`src/rtl/alu_exec_stage_if.sv`:
```
// alu_exec_stage_if
//   Groups the execute-stage handshake and data signals into one bundle.
//   Upstream side : in_valid, in_ready, alu_control, op_a, op_b, rd_in, reg_write_in
//   Downstream side: out_valid, out_ready, result, zero, illegal, rd_out, reg_write_out
//   Debug         : illegal_cnt (saturating count of accepted illegal ops)
//   Modports:
//     slave  - the execute stage itself
//     master - the environment driving ops in and taking results out
interface alu_exec_stage_if #(
    parameter int unsigned XLEN  = 32,
    parameter int unsigned CNT_W = 8
);
    logic             in_valid;
    logic             in_ready;
    logic [3:0]       alu_control;
    logic [XLEN-1:0]  op_a;
    logic [XLEN-1:0]  op_b;
    logic [4:0]       rd_in;
    logic             reg_write_in;
    logic             out_valid;
    logic             out_ready;
    logic [XLEN-1:0]  result;
    logic             zero;
    logic             illegal;
    logic [4:0]       rd_out;
    logic             reg_write_out;
    logic [CNT_W-1:0] illegal_cnt;

    modport slave (
        input  in_valid, alu_control, op_a, op_b, rd_in, reg_write_in, out_ready,
        output in_ready, out_valid, result, zero, illegal, rd_out, reg_write_out,
               illegal_cnt
    );

    modport master (
        output in_valid, alu_control, op_a, op_b, rd_in, reg_write_in, out_ready,
        input  in_ready, out_valid, result, zero, illegal, rd_out, reg_write_out,
               illegal_cnt
    );
endinterface

```
`src/rtl/alu_exec_stage.sv`:
```
// alu_exec_stage
//   Execute stage behind the ALU control decoder. Computes ADD/SUB/AND/OR on
//   the incoming operands, registers the result behind a valid/ready handshake
//   with a one-entry skid buffer, flags illegal control codes and keeps a
//   saturating count of them.
//   Ports:
//     clk    - rising-edge clock
//     rst_n  - asynchronous active-low reset
//     bus    - alu_exec_stage_if.slave (handshakes, operands, results, debug count)
module alu_exec_stage #(
    parameter int unsigned XLEN  = 32,
    parameter int unsigned CNT_W = 8
) (
    input  logic            clk,
    input  logic            rst_n,
    alu_exec_stage_if.slave bus
);

    typedef struct packed {
        logic [XLEN-1:0] result;
        logic            zero;
        logic            illegal;
        logic [4:0]      rd;
        logic            reg_write;
    } payload_t;

    typedef enum logic [1:0] {
        S_EMPTY,
        S_ONE,
        S_FULL
    } state_t;

    state_t           r_state;
    state_t           w_next_state;
    payload_t         r_out;
    payload_t         r_skid;
    payload_t         w_new;
    logic [XLEN-1:0]  w_res;
    logic             w_illegal;
    logic             w_accept;
    logic             w_transfer;
    logic             w_load_out_new;
    logic             w_load_out_skid;
    logic             w_load_skid;
    logic [CNT_W-1:0] r_illegal_cnt;

    // Handshake qualifiers come straight from the state register, so in_ready
    // never depends combinationally on out_ready.
    assign w_accept   = bus.in_valid & (r_state != S_FULL);
    assign w_transfer = (r_state != S_EMPTY) & bus.out_ready;

    // ALU datapath
    always_comb begin
        w_res     = '0;
        w_illegal = 1'b0;
        case (bus.alu_control)
            4'b0010: w_res = bus.op_a + bus.op_b;
            4'b0110: w_res = bus.op_a - bus.op_b;
            4'b0000: w_res = bus.op_a & bus.op_b;
            4'b0001: w_res = bus.op_a | bus.op_b;
            default: w_illegal = 1'b1;
        endcase
        w_new.result    = w_res;
        w_new.zero      = (w_res == '0);
        w_new.illegal   = w_illegal;
        w_new.rd        = bus.rd_in;
        w_new.reg_write = bus.reg_write_in & ~w_illegal;
    end

    // FSM: state register
    always_ff @(posedge clk or negedge rst_n) begin
        if (!rst_n) begin
            r_state <= S_EMPTY;
        end else begin
            r_state <= w_next_state;
        end
    end

    // FSM: next-state logic
    always_comb begin
        w_next_state = r_state;
        case (r_state)
            S_EMPTY: if (w_accept) w_next_state = S_ONE;
            S_ONE: begin
                if (w_accept && !w_transfer)      w_next_state = S_FULL;
                else if (!w_accept && w_transfer) w_next_state = S_EMPTY;
            end
            S_FULL:  if (w_transfer) w_next_state = S_ONE;
            default: w_next_state = S_EMPTY;
        endcase
    end

    // FSM: outputs and register load strobes
    always_comb begin
        bus.in_ready    = (r_state != S_FULL);
        bus.out_valid   = (r_state != S_EMPTY);
        w_load_out_new  = 1'b0;
        w_load_out_skid = 1'b0;
        w_load_skid     = 1'b0;
        case (r_state)
            S_EMPTY: w_load_out_new = w_accept;
            S_ONE: begin
                w_load_out_new = w_accept & w_transfer;
                w_load_skid    = w_accept & ~w_transfer;
            end
            S_FULL:  w_load_out_skid = w_transfer;
            default: ;
        endcase
    end

    // Output register and skid entry
    always_ff @(posedge clk or negedge rst_n) begin
        if (!rst_n) begin
            r_out  <= '0;
            r_skid <= '0;
        end else begin
            if (w_load_out_new) begin
                r_out <= w_new;
            end else if (w_load_out_skid) begin
                r_out <= r_skid;
            end
            if (w_load_skid) begin
                r_skid <= w_new;
            end
        end
    end

    // Saturating illegal-op counter
    always_ff @(posedge clk or negedge rst_n) begin
        if (!rst_n) begin
            r_illegal_cnt <= '0;
        end else if (w_accept && w_illegal && (r_illegal_cnt != '1)) begin
            r_illegal_cnt <= r_illegal_cnt + CNT_W'(1);
        end
    end

    assign bus.result        = r_out.result;
    assign bus.zero          = r_out.zero;
    assign bus.illegal       = r_out.illegal;
    assign bus.rd_out        = r_out.rd;
    assign bus.reg_write_out = r_out.reg_write;
    assign bus.illegal_cnt   = r_illegal_cnt;

endmodule

```
`src/flat_wrapper.sv`:
```
// flat-port wrapper written by rule: the top's interface ports become plain ports
module alu_exec_stage_flat 
#(
    parameter int unsigned XLEN  = 32,
    parameter int unsigned CNT_W = 8
)
  (clk, rst_n, bus_in_valid, bus_alu_control, bus_op_a, bus_op_b, bus_rd_in, bus_reg_write_in, bus_out_ready, bus_in_ready, bus_out_valid, bus_result, bus_zero, bus_illegal, bus_rd_out, bus_reg_write_out, bus_illegal_cnt);
  alu_exec_stage_if #(.XLEN(XLEN), .CNT_W(CNT_W)) bus_i ();
  input  logic clk;
  input  logic rst_n;
  input wire logic [$bits(bus_i.in_valid)-1:0] bus_in_valid;
  input wire logic [$bits(bus_i.alu_control)-1:0] bus_alu_control;
  input wire logic [$bits(bus_i.op_a)-1:0] bus_op_a;
  input wire logic [$bits(bus_i.op_b)-1:0] bus_op_b;
  input wire logic [$bits(bus_i.rd_in)-1:0] bus_rd_in;
  input wire logic [$bits(bus_i.reg_write_in)-1:0] bus_reg_write_in;
  input wire logic [$bits(bus_i.out_ready)-1:0] bus_out_ready;
  output wire logic [$bits(bus_i.in_ready)-1:0] bus_in_ready;
  output wire logic [$bits(bus_i.out_valid)-1:0] bus_out_valid;
  output wire logic [$bits(bus_i.result)-1:0] bus_result;
  output wire logic [$bits(bus_i.zero)-1:0] bus_zero;
  output wire logic [$bits(bus_i.illegal)-1:0] bus_illegal;
  output wire logic [$bits(bus_i.rd_out)-1:0] bus_rd_out;
  output wire logic [$bits(bus_i.reg_write_out)-1:0] bus_reg_write_out;
  output wire logic [$bits(bus_i.illegal_cnt)-1:0] bus_illegal_cnt;
  assign bus_i.in_valid = bus_in_valid;
  assign bus_i.alu_control = bus_alu_control;
  assign bus_i.op_a = bus_op_a;
  assign bus_i.op_b = bus_op_b;
  assign bus_i.rd_in = bus_rd_in;
  assign bus_i.reg_write_in = bus_reg_write_in;
  assign bus_i.out_ready = bus_out_ready;
  assign bus_in_ready = bus_i.in_ready;
  assign bus_out_valid = bus_i.out_valid;
  assign bus_result = bus_i.result;
  assign bus_zero = bus_i.zero;
  assign bus_illegal = bus_i.illegal;
  assign bus_rd_out = bus_i.rd_out;
  assign bus_reg_write_out = bus_i.reg_write_out;
  assign bus_illegal_cnt = bus_i.illegal_cnt;
  alu_exec_stage #(.XLEN(XLEN), .CNT_W(CNT_W)) u_core (.clk(clk), .rst_n(rst_n), .bus(bus_i));
endmodule
```
`config.mk`:
```
export PLATFORM = asap7
export DESIGN_NAME = alu_exec_stage_flat
export DESIGN_NICKNAME = d
export VERILOG_FILES = /design/src/rtl/alu_exec_stage_if.sv /design/src/rtl/alu_exec_stage.sv /design/src/flat_wrapper.sv
export SDC_FILE = /design/constraint.sdc
export NUM_CORES = 1
export LEC_CHECK = 0
export BUFFER_PORTS_ARGS = -buffer_cell BUFx2_ASAP7_75t_R
export CORE_UTILIZATION = 35
export CORNER = WC
export DETAILED_ROUTE_END_ITERATION = 12
export PLACE_DENSITY_LB_ADDON = 0.12
export SLEW_MARGIN = 40
export SYNTH_ARGS = -nofsm -noshare
export SYNTH_HDL_FRONTEND = slang
export SYNTH_SLANG_ARGS = --single-unit
```
`constraint.sdc`:
```
# times in ps, capacitances in fF
create_clock -name clk -period 1510 [get_ports clk]
set_input_delay 0 -clock clk [delete_from_list [all_inputs] [get_ports clk]]
set_output_delay 0 -clock clk [all_outputs]
set_load 3 [all_outputs]
```
==> results of run 1 <==
[how the worst max path moves through the flow]
stage	from	endpoint	slack, ps	cells past startpoint
6_report	bus_op_b[0]	u_core.bus.zero	670	15
2_1_floorplan	bus_alu_control[0]	u_core.bus.zero	644	19
3_3_place_gp	bus_op_b[0]	u_core.bus.zero	583	15
5_1_grt	bus_op_b[0]	u_core.bus.zero	656	15
4_1_cts	bus_op_b[0]	u_core.bus.zero	679	15
3_5_place_dp	bus_op_b[0]	u_core.bus.zero	577	15
[layout by cell type, fill, tap and decap left out, types with 14 or more instances in the layout]
cell type	count
OA21x2	57
DFFASRHQNx1	90
AOI22x1	15
AO21x1	86
AND2x2	78
TIEHIx1	90
MAJx2	47
OR3x1	38
BUFx2	158
OR2x2	23
AOI21x1	20
OA211x2	56
OR4x1	30
NAND2x1	96
XOR2x2	22
NOR2x1	36
AO221x1	18
INVx1	115
AND3x1	48
NOR3x1	14
XNOR2x2	56
AND4x1	26
[worst reg2reg max path, delay by kind of cell (launching register included)]
kind / cells / stage delay [ps]
flip-flops: 1 / 114
AND/OR/NAND/NOR: 7 / 318
buffers and inverters: 1 / 42
XOR/XNOR: 1 / 39
[stage by stage]
| stage | power, uW | setup slack, ps | area (um^2) | std cells | utilization, % |
|---|---|---|---|---|---|
| floorplan | 192 | 644 | 148 | 1254 | - |
| global placement | 216 | 583 | 156 | 1459 | 38.5 |
| detailed placement | 217 | 577 | 157 | 1467 | 38.7 |
| CTS | 253 | 679 | 160 | 1510 | 39.6 |
| global route | 262 | 656 | 161 | 1514 | 39.8 |
| finish | 252 | 670 | 161 | 1514 | 39.8 |
[power breakdown]
part / switching [uW] / leakage (uW) / internal (uW) / total [uW]
registers: 11.3 / 0.206 / 75.2 / 86.7
logic: 64.7 / 1.40 / 64.5 / 131
clock network: 17.8 / 0.0310 / 16.6 / 34.4
total: 93.8 / 1.64 / 156 / 252
[repair_timing]
item                                   CTS  global route
hold buffers                            27             0
setup endpoints to repair                0             0
endpoints found under the hold margin   61             0
[final cells by class]
| class | instances | area (um^2) | share of cell area [%] |
|---|---|---|---|
| Tie cell | 90 | 3.94 | 2.44 |
| Timing Repair Buffer | 177 | 13.9 | 8.61 |
| Clock buffer | 15 | 1.76 | 1.09 |
| Tap cell | 148 | 4.32 | 2.68 |
| Clock inverter | 1 | 0.0729 | 0.0452 |
| Multi-Input combinational cell | 878 | 98.1 | 60.9 |
| Sequential cell | 90 | 34.1 | 21.2 |
| Inverter | 115 | 5.03 | 3.12 |
[registers in the layout, summed over array words and instances (netlist names)]
register                  flops
u_core.bus.illegal            1
u_core.bus.rd_out             5
u_core.r_skid                40
u_core.r_state                2
u_core.bus.zero               1
u_core.bus.reg_write_out      1
u_core.bus.illegal_cnt        8
u_core.bus.result            32
[kinds of logic (layout without fill, tap and decap cells)]
group	after synthesis	after routing
compound gates	323	323
xor+xnor	79	79
fa+ha+maj	48	48
buf+inv	196	308
flops	90	90
other cells	1	90
simple gates	428	428
[routing by layer]
layer	routed length (um)	global-route usage, %
M2	1730	23.6
M3	1640	15.9
M4	269	1.69
M5	74	1.50
M6	0	0
M7	0	0
==> flow_summary.json, run 1 <==
{
  "required_ps": 1574,
  "power.density_mw_per_mm2": 1560,
  "crit_top_cell": "AND4x1",
  "cpMaxStageDelayCell": "OR4x2",
  "ff2ff_setup_slack_ps": 971,
  "io_buffers": 127,
  "dp_hpwl_um": 2850,
  "max_freq_mhz": 1190,
  "antenna-diode-count": 0,
  "grt.total_usage_pct": 8.73,
  "fillers": 2164,
  "rsz0062_at_grt": "false",
  "drcViolationCount": 0,
  "min_from": "bus_reg_write_in",
  "synth-main-ff-cell": "DFFASRHQNx1",
  "dieHeight_um": 22.3,
  "slew_headroom_pct": 41.0,
  "num_rows": 74,
  "cp_top_family": "simple AND/OR/NAND/NOR gates",
  "setup_violations": 0,
  "end_kind": "flip-flop",
  "path_buf_inv": 1,
  "grt_pass1_wl_um": 5650,
  "crit_type": "in2reg",
  "clk_path_buf_depth": 2,
  "yosys.area_share.simple_pct": 28.5,
  "clock_latency_ps": 94,
  "leakage_uw": 1.64,
  "status": "finished, final reports clean",
  "synth-xor-area-share_pct": 8.79,
  "ys_top_cells_by_area": "DFFASRHQNx1 24%, XNOR2x2 6.2%, NAND2x1 5.8%",
  "setup_tns_ps": 0,
  "hold_end": "u_core.bus.reg_write_out",
  "rr_endpoint": "u_core.bus.illegal_cnt[6]",
  "hold-path-cell-count": 5,
  "ir_drop_mv": 0.568,
  "drive_gt1_share_pct": 41.4,
  "r2r_start": "u_core.r_state[1]",
  "drt_iter0_drc": 316,
  "clk_pin_slew_worst_paths_ps": 39,
  "yosys-top-cells-count": "115 x INVx1, 96 x NAND2x1, 90 x DFFASRHQNx1, 86 x AO21x1, 78 x AND2x2",
  "h-tree-depth": 3,
  "cp_cell_sequence": "BUFx2, OR4x2, OR3x1, OA211x2, OR4x1, XOR2x2, AND4x1, AND4x2, AND2x2, AO211x2, OA31x2, AND4x1, AND5x1, AND3x1, OR2x6",
  "cts_setup_buffers": 0,
  "synth_top_area_share_pct": 23.6,
  "routed_wirelength_um": 3720,
  "core_um2": 405,
  "whs_ps": 5.69,
  "synth_comb_area_leader": "simple AND/OR/NAND/NOR gates",
  "cap_violations": 0,
  "clock_sinks": 90,
  "finalNetCount": 1440,
  "critPathMaxFanout": 16,
  "synth_area_leader_cell": "DFFASRHQNx1",
  "skew_ps": 6.22,
  "vias_per_cell": 7.74,
  "grt_pass1_vias": 10127,
  "ys_ff_latch": 90,
  "ys_types": 55,
  "timing.final.crit_share_pct": 55.6,
  "start_util_pct": 35.7,
  "dieWidth_um": 22.3,
  "first_pass_iters": 5,
  "cp-start-kind": "input pin",
  "crit_arrival_ps": 904,
  "grt_overflow": 0,
  "synthArstFlopShare_pct": 100,
  "finalCriticalPeriod_ps": 840,
  "reg2reg_depth": 9,
  "hold_viol": 0,
  "yosysWarnings": 1,
  "fp.dieArea_um2": 498,
  "synth_most_common_cell": "INVx1",
  "synthToLayoutAreaGrowth_pct": 11.7,
  "cts_tree": "built",
  "vias": 11713,
  "cpPeakStageDelay_ps": 121,
  "cts_root_buf": "BUFx4",
  "synth-seq-area-share_pct": 23.6,
  "ant_nets": 0,
  "synth_area_um2": 144,
  "grt_max_degree": 67,
  "syn-instance-count": 1165,
  "place_congestion": 0.540,
  "synth_area_per_cell_um2": 0.124,
  "pin_count": 128,
  "wire_per_inst_um": 2.45,
  "synth_compound_area_share_pct": 26.2,
  "hold_class": "in2reg",
  "synthAdderAreaFrac_pct": 4.41,
  "cts_buffers": 9,
  "maxSlewViolCount": 0,
  "tightest_slew_ps": 189
}
No activity file was read; power rests on OpenSTA's default activity.
==> run 2, diff against run 1 <==
ABC_AREA = 1   (was default)
clock period = 865 ps   (was 1510 ps; I/O delays follow)
==> flow_summary.json, run 2 <==
{
  "status": "finished, final reports clean",
  "cts_buffers": 9,
  "power.density_mw_per_mm2": 2420,
  "core_um2": 427,
  "yosysWarnings": 1,
  "first_pass_iters": 4,
  "clock_sinks": 90,
  "synth-seq-area-share_pct": 22.4,
  "place_congestion": 0.552,
  "grt_pass1_vias": 10595,
  "clk_path_buf_depth": 2,
  "clk_pin_slew_worst_paths_ps": 43,
  "rsz0062_at_grt": "false",
  "yosys-top-cells-count": "246 x INVx1, 165 x NOR2x1, 146 x AOI21x1, 143 x NAND2x1, 133 x OAI21x1",
  "start_util_pct": 35.7,
  "largest_register_ffs": 40,
  "drcViolationCount": 0,
  "synth_area_per_cell_um2": 0.112,
  "finalNetCount": 1656,
  "grt_pass1_wl_um": 5930,
  "ys_top_cells_by_area": "DFFASRHQNx1 22%, AOI21x1 11%, OAI21x1 10%",
  "slew_headroom_pct": 42.1,
  "power.switching_uw": 178,
  "power_frac_seq_pct": 33.6,
  "clock_latency_ps": 97,
  "hold_class": "in2reg",
  "setup_violations": 0,
  "vias_per_cell": 6.76,
  "p_total_uw": 417,
  "finalCriticalPeriod_ps": 710,
  "io_buffers": 127,
  "cts_tree": "built",
  "cts_root_buf": "BUFx4",
  "grt_max_degree": 77,
  "routed_wirelength_um": 3810,
  "h-tree-depth": 3,
  "vias": 11725,
  "synth_area_leader_cell": "DFFASRHQNx1",
  "largest_register": "u_core.r_skid",
  "required_ps": 923,
  "dp_hpwl_um": 3180,
  "pin_count": 128,
  "final_cell_mix": "243 x INVx1, 171 x BUFx2, 165 x NOR2x1",
  "ys_ff_latch": 90,
  "p_int_uw": 238,
  "ant_nets": 0,
  "tightest_slew_ps": 185,
  "timing.final.crit_share_pct": 82.1,
  "antenna-diode-count": 0,
  "final_common_cell": "INVx1",
  "fp.dieArea_um2": 523,
  "drt_iter0_drc": 182,
  "num_rows": 76,
  "drive_gt1_share_pct": 24.1,
  "crit_type": "in2reg",
  "dieHeight_um": 22.9,
  "skew_ps": 7.76,
  "clock_power_share_pct": 13.9,
  "synthToLayoutAreaGrowth_pct": 12.9,
  "hold_viol": 0,
  "end_kind": "flip-flop",
  "ir_drop_mv": 1.20,
  "cts_setup_buffers": 0,
  "synth_area_um2": 152,
  "crit_arrival_ps": 768,
  "cap_violations": 0,
  "dieWidth_um": 22.9,
  "leakage_uw": 1.66,
  "synth_most_common_cell": "INVx1",
  "critPathMaxFanout": 9,
  "syn-instance-count": 1360,
  "swShare_pct": 42.6,
  "ys_types": 38,
  "max_freq_mhz": 1410,
  "synthArstFlopShare_pct": 100,
  "synth-main-ff-cell": "DFFASRHQNx1",
  "pwr-share-comb_pct": 52.5,
  "setup_tns_ps": 0,
  "grt.total_usage_pct": 8.85,
  "grt_overflow": 0,
  "maxSlewViolCount": 0,
  "synth_top_area_share_pct": 22.4,
  "cp-start-kind": "input pin",
  "wire_per_inst_um": 2.20
}
## run 2: cell types whose count changed after synthesis, sizes merged, moves of 28 or more
cell,delta
NAND3,+28
OA21,-46
NAND2,+62
OAI21,+120
XNOR2,-55
AOI21,+126
OR4,-32
AND4,-29
OA211,-54
NOR2,+136
OR3,-35
INV,+134
## run 2: power by group through the flow
stage          clock network (uW)  logic [uW]  registers (uW)
4_1_cts                      58.8         220             140
5_1_grt                      61.9         232             142
3_3_place_gp                    0         215             143
6_report                     58.0         219             140
2_1_floorplan                   0         172             141
3_5_place_dp                    0         216             143
## run 2: layout make-up
cell class	instances	area [um^2]
tie cells	90	3.94
flip-flops and latches	90	34.1
clock inverters	3	0.262
inverters	249	11.0
multi-input cells	955	102
clock buffers	13	1.44
well taps	152	4.43
repair buffers	182	14.5
fillers	2288	255
## run 2: per-layer routing
metal | GRT usage [%] | wire length, um
M7 | 0 | 0
M4 | 1.62 | 225
M2 | 22.7 | 1720
M5 | 1.20 | 53
M3 | 17.4 | 1810
M6 | 0 | 0
## run 2: cells by family after synthesis
logic type	synth area share, %
buffers and inverters	10.4
AOI/OAI and AO/OA	29.5
adders and majority gates	2.80
and+or+nand+nor	31.8
xor gates and xnor gates	3.07
other	0.0287
DFF	22.4
## run 2: final timing paths
check / start / to / slack [ps] / cells past startpoint
setup / recovery: bus_op_b[0] / u_core.bus.zero / 155 / 20
hold / removal: bus_op_b[17] / u_core.r_skid[25] / 3 / 4
setup reg to reg: u_core.r_state[0] / u_core.bus.zero / 214 / 6
hold reg to reg: u_core.bus.result[23] / u_core.bus.result[23] / 81 / 1
max in group asynchronous: rst_n / u_core.bus.result[2] / 715 / 8
min in group asynchronous: rst_n / u_core.bus.rd_out[3] / 14 / 6
## run 2: critical path: stages
cell and delay, ps:
BUFx2 37, NOR2x2 40, NAND2x2 63, NOR2x2 60
AOI21x1 71, NOR2x2 45, NAND2x1 36, AOI21x1 28
INVx2 28, AOI21x1 25, INVx1 33, OAI21x1 48
NOR2x1 27, AOI21x1 33, XOR2x1 45, AOI22x1 45
NAND3x1 27, NOR2x1 24, NAND3x1 22, OAI21x1 20
## run 2: what timing repair did
| action | 4_1_cts | 5_1_grt |
|---|---|---|
| hold buffers | 31 | 2 |
| setup endpoints to repair | 0 | 0 |
| hold endpoints to repair | 111 | 14 |
| gates resized for setup | 0 | 0 |
## run 2: metrics by stage
stage	instances	hold slack (ps)	utilization (%)	setup slack (ps)	cell area [um^2]
finish	1734	2.72	40.3	155	172
global route	1734	0.234	40.3	125	172
CTS	1728	1.01	40.0	157	171
detailed placement	1681	13.9	39.1	52.6	167
global placement	1679	12.9	39.0	53.6	166
floorplan	1449	-28.2	-	111	156
==> run 3, diff against run 2 <==
clock period = 675 ps   (was 865 ps; I/O delays follow)
==> flow_summary.json, run 3 (same netlist as run 2, synthesis figures left out) <==
{
  "vias_per_cell": 6.30,
  "finalNetCount": 1900,
  "pre_cts_slack_ps": -43.8,
  "crit_type": "in2reg",
  "clock_sinks": 90,
  "drive_gt1_share_pct": 34.7,
  "routed-wl-m4_um": 236,
  "tightest_slew_ps": 160,
  "grt_pass1_vias": 11636,
  "wire_per_inst_um": 1.93,
  "cts_buffers": 9,
  "grt.total_usage_pct": 8.89,
  "ir_drop_mv": 1.63,
  "rsz0062_at_grt": "false",
  "ff2ff_setup_slack_ps": 144,
  "end_kind": "flip-flop",
  "multiInputGateArea_um2": 103,
  "clk_path_buf_depth": 2,
  "ant_nets": 0,
  "skew_ps": 6.61,
  "grt_pass1_wl_um": 6080,
  "status": "finished, final reports clean",
  "pin_count": 128,
  "place_area_um2": 187,
  "h-tree-depth": 3,
  "dp_hpwl_um": 3300,
  "grt_overflow": 0,
  "routed_wirelength_um": 3810,
  "largest_register_ffs": 40,
  "vias": 12470,
  "dieHeight_um": 22.9,
  "required_ps": 735,
  "antenna-diode-count": 0,
  "hold_end": "u_core.r_skid[5]",
  "cts_setup_buffers": 0,
  "cp-start-kind": "input pin",
  "first_pass_iters": 4,
  "core_um2": 427,
  "clock_latency_ps": 94,
  "m2Wirelength_um": 1710,
  "maxSlewViolCount": 0,
  "whs_ps": 4.88,
  "slew_headroom_pct": 50.2,
  "p_total_uw": 562,
  "critPathMaxFanout": 7,
  "regArea_um2": 34.1,
  "drt_iter0_drc": 143,
  "r2r_start": "u_core.r_state[1]",
  "hold_viol": 0,
  "place_congestion": 0.551,
  "utilization_pct": 45.0,
  "cts_tree": "built",
  "fillers": 2444,
  "final_cell_mix": "366 x BUFx2, 239 x INVx1, 163 x NOR2x1",
  "start_util_pct": 35.7,
  "clk_pin_slew_worst_paths_ps": 42,
  "fp.dieArea_um2": 523,
  "hold-path-cell-count": 5,
  "reg2reg_depth": 8,
  "dieWidth_um": 22.9,
  "cpPeakStageDelay_ps": 44,
  "num_rows": 76,
  "largest_register": "u_core.r_skid",
  "setup_violations": 0,
  "min_from": "bus_rd_in[4]",
  "timing.final.crit_share_pct": 91.0,
  "power.density_mw_per_mm2": 2930,
  "crit_arrival_ps": 674,
  "synthToLayoutAreaGrowth_pct": 25.9,
  "final_common_cell": "BUFx2",
  "cap_violations": 0,
  "cp_cell_sequence": "BUFx2, INVx11, NOR2x2, NAND2x2, BUFx3, OAI21x1, BUFx6f, NAND2x2, NOR2x1, OAI21x1, NAND2x1, NOR2x1, AOI21x1, INVx1, NOR2x1, AOI21x1, AOI21x1, OR2x2, AOI21x1, NAND2x1, NOR2x1, NAND3x1, OAI21x1",
  "leakage_uw": 2.02,
  "finalCriticalPeriod_ps": 614,
  "stdcell_area_um2": 192,
  "cpMaxStageDelayCell": "BUFx2",
  "io_buffers": 127,
  "drcViolationCount": 0,
  "cts_root_buf": "BUFx4",
  "rr_endpoint": "u_core.bus.result[6]",
  "layout_setup_ws_ps": 60.9,
  "hold_class": "in2reg",
  "max_freq_mhz": 1630,
  "grt_max_degree": 43,
  "dr_wl_m3_um": 1810
}
[run 3: area by class of cell]
cell class                      count  share of cell area [%]
Multi-Input combinational cell    955                    53.5
Sequential cell                    90                    17.8
Timing Repair Buffer              426                    17.6
Inverter                          249                    5.84
Tap cell                          152                    2.31
Tie cell                           90                    2.05
Clock buffer                       12                   0.767
Clock inverter                      4                   0.205
[run 3: critical path: cells and delay by family]
family | cells | cell delay [ps]
AOI/OAI and AO/OA | 7 | 181
buffers and inverters | 5 | 170
and+or+nand+nor | 11 | 317
[run 3: routing by layer]
metal / vias to the layer above / track usage [%] / part of all wire (%)
M1: 5165 / - / -
M2: 6788 / 22.8 / 45
M3: 464 / 17.7 / 47
M4: 53 / 1.43 / 6.2
M5: 0 / 1.21 / 1.5
M6: 0 / 0 / 0
M7: - / 0 / 0
[run 3: metrics by stage]
stage,cells,setup TNS [ps]
final,1978,0
after global routing,1978,0
after CTS,1974,0
after detailed placement,1929,-598
after global placement,1925,-416
after floorplan,1449,-41.8
[run 3: repair_timing]
item,CTS,global route
hold buffers,29,2
resized for setup,0,0
endpoints found under the hold margin,74,8
[run 3: power breakdown]
group	switching [uW]	total, uW	internal, uW
Sequential	22.1	180	158
Clock	42.7	77.2	34.4
Combinational	169	305	134
Total	233	562	326
[run 3: how the worst max path moves through the flow]
stage	start	to	slack, ps	cells past startpoint
after global routing	bus_alu_control[1]	u_core.bus.zero	27	23
after floorplan	bus_alu_control[1]	u_core.bus.zero	-21	23
after global placement	bus_alu_control[1]	u_core.bus.zero	-34	23
final	bus_alu_control[1]	u_core.bus.zero	61	23
after detailed placement	bus_alu_control[1]	u_core.bus.zero	-44	23
after CTS	bus_alu_control[1]	u_core.bus.zero	60	23
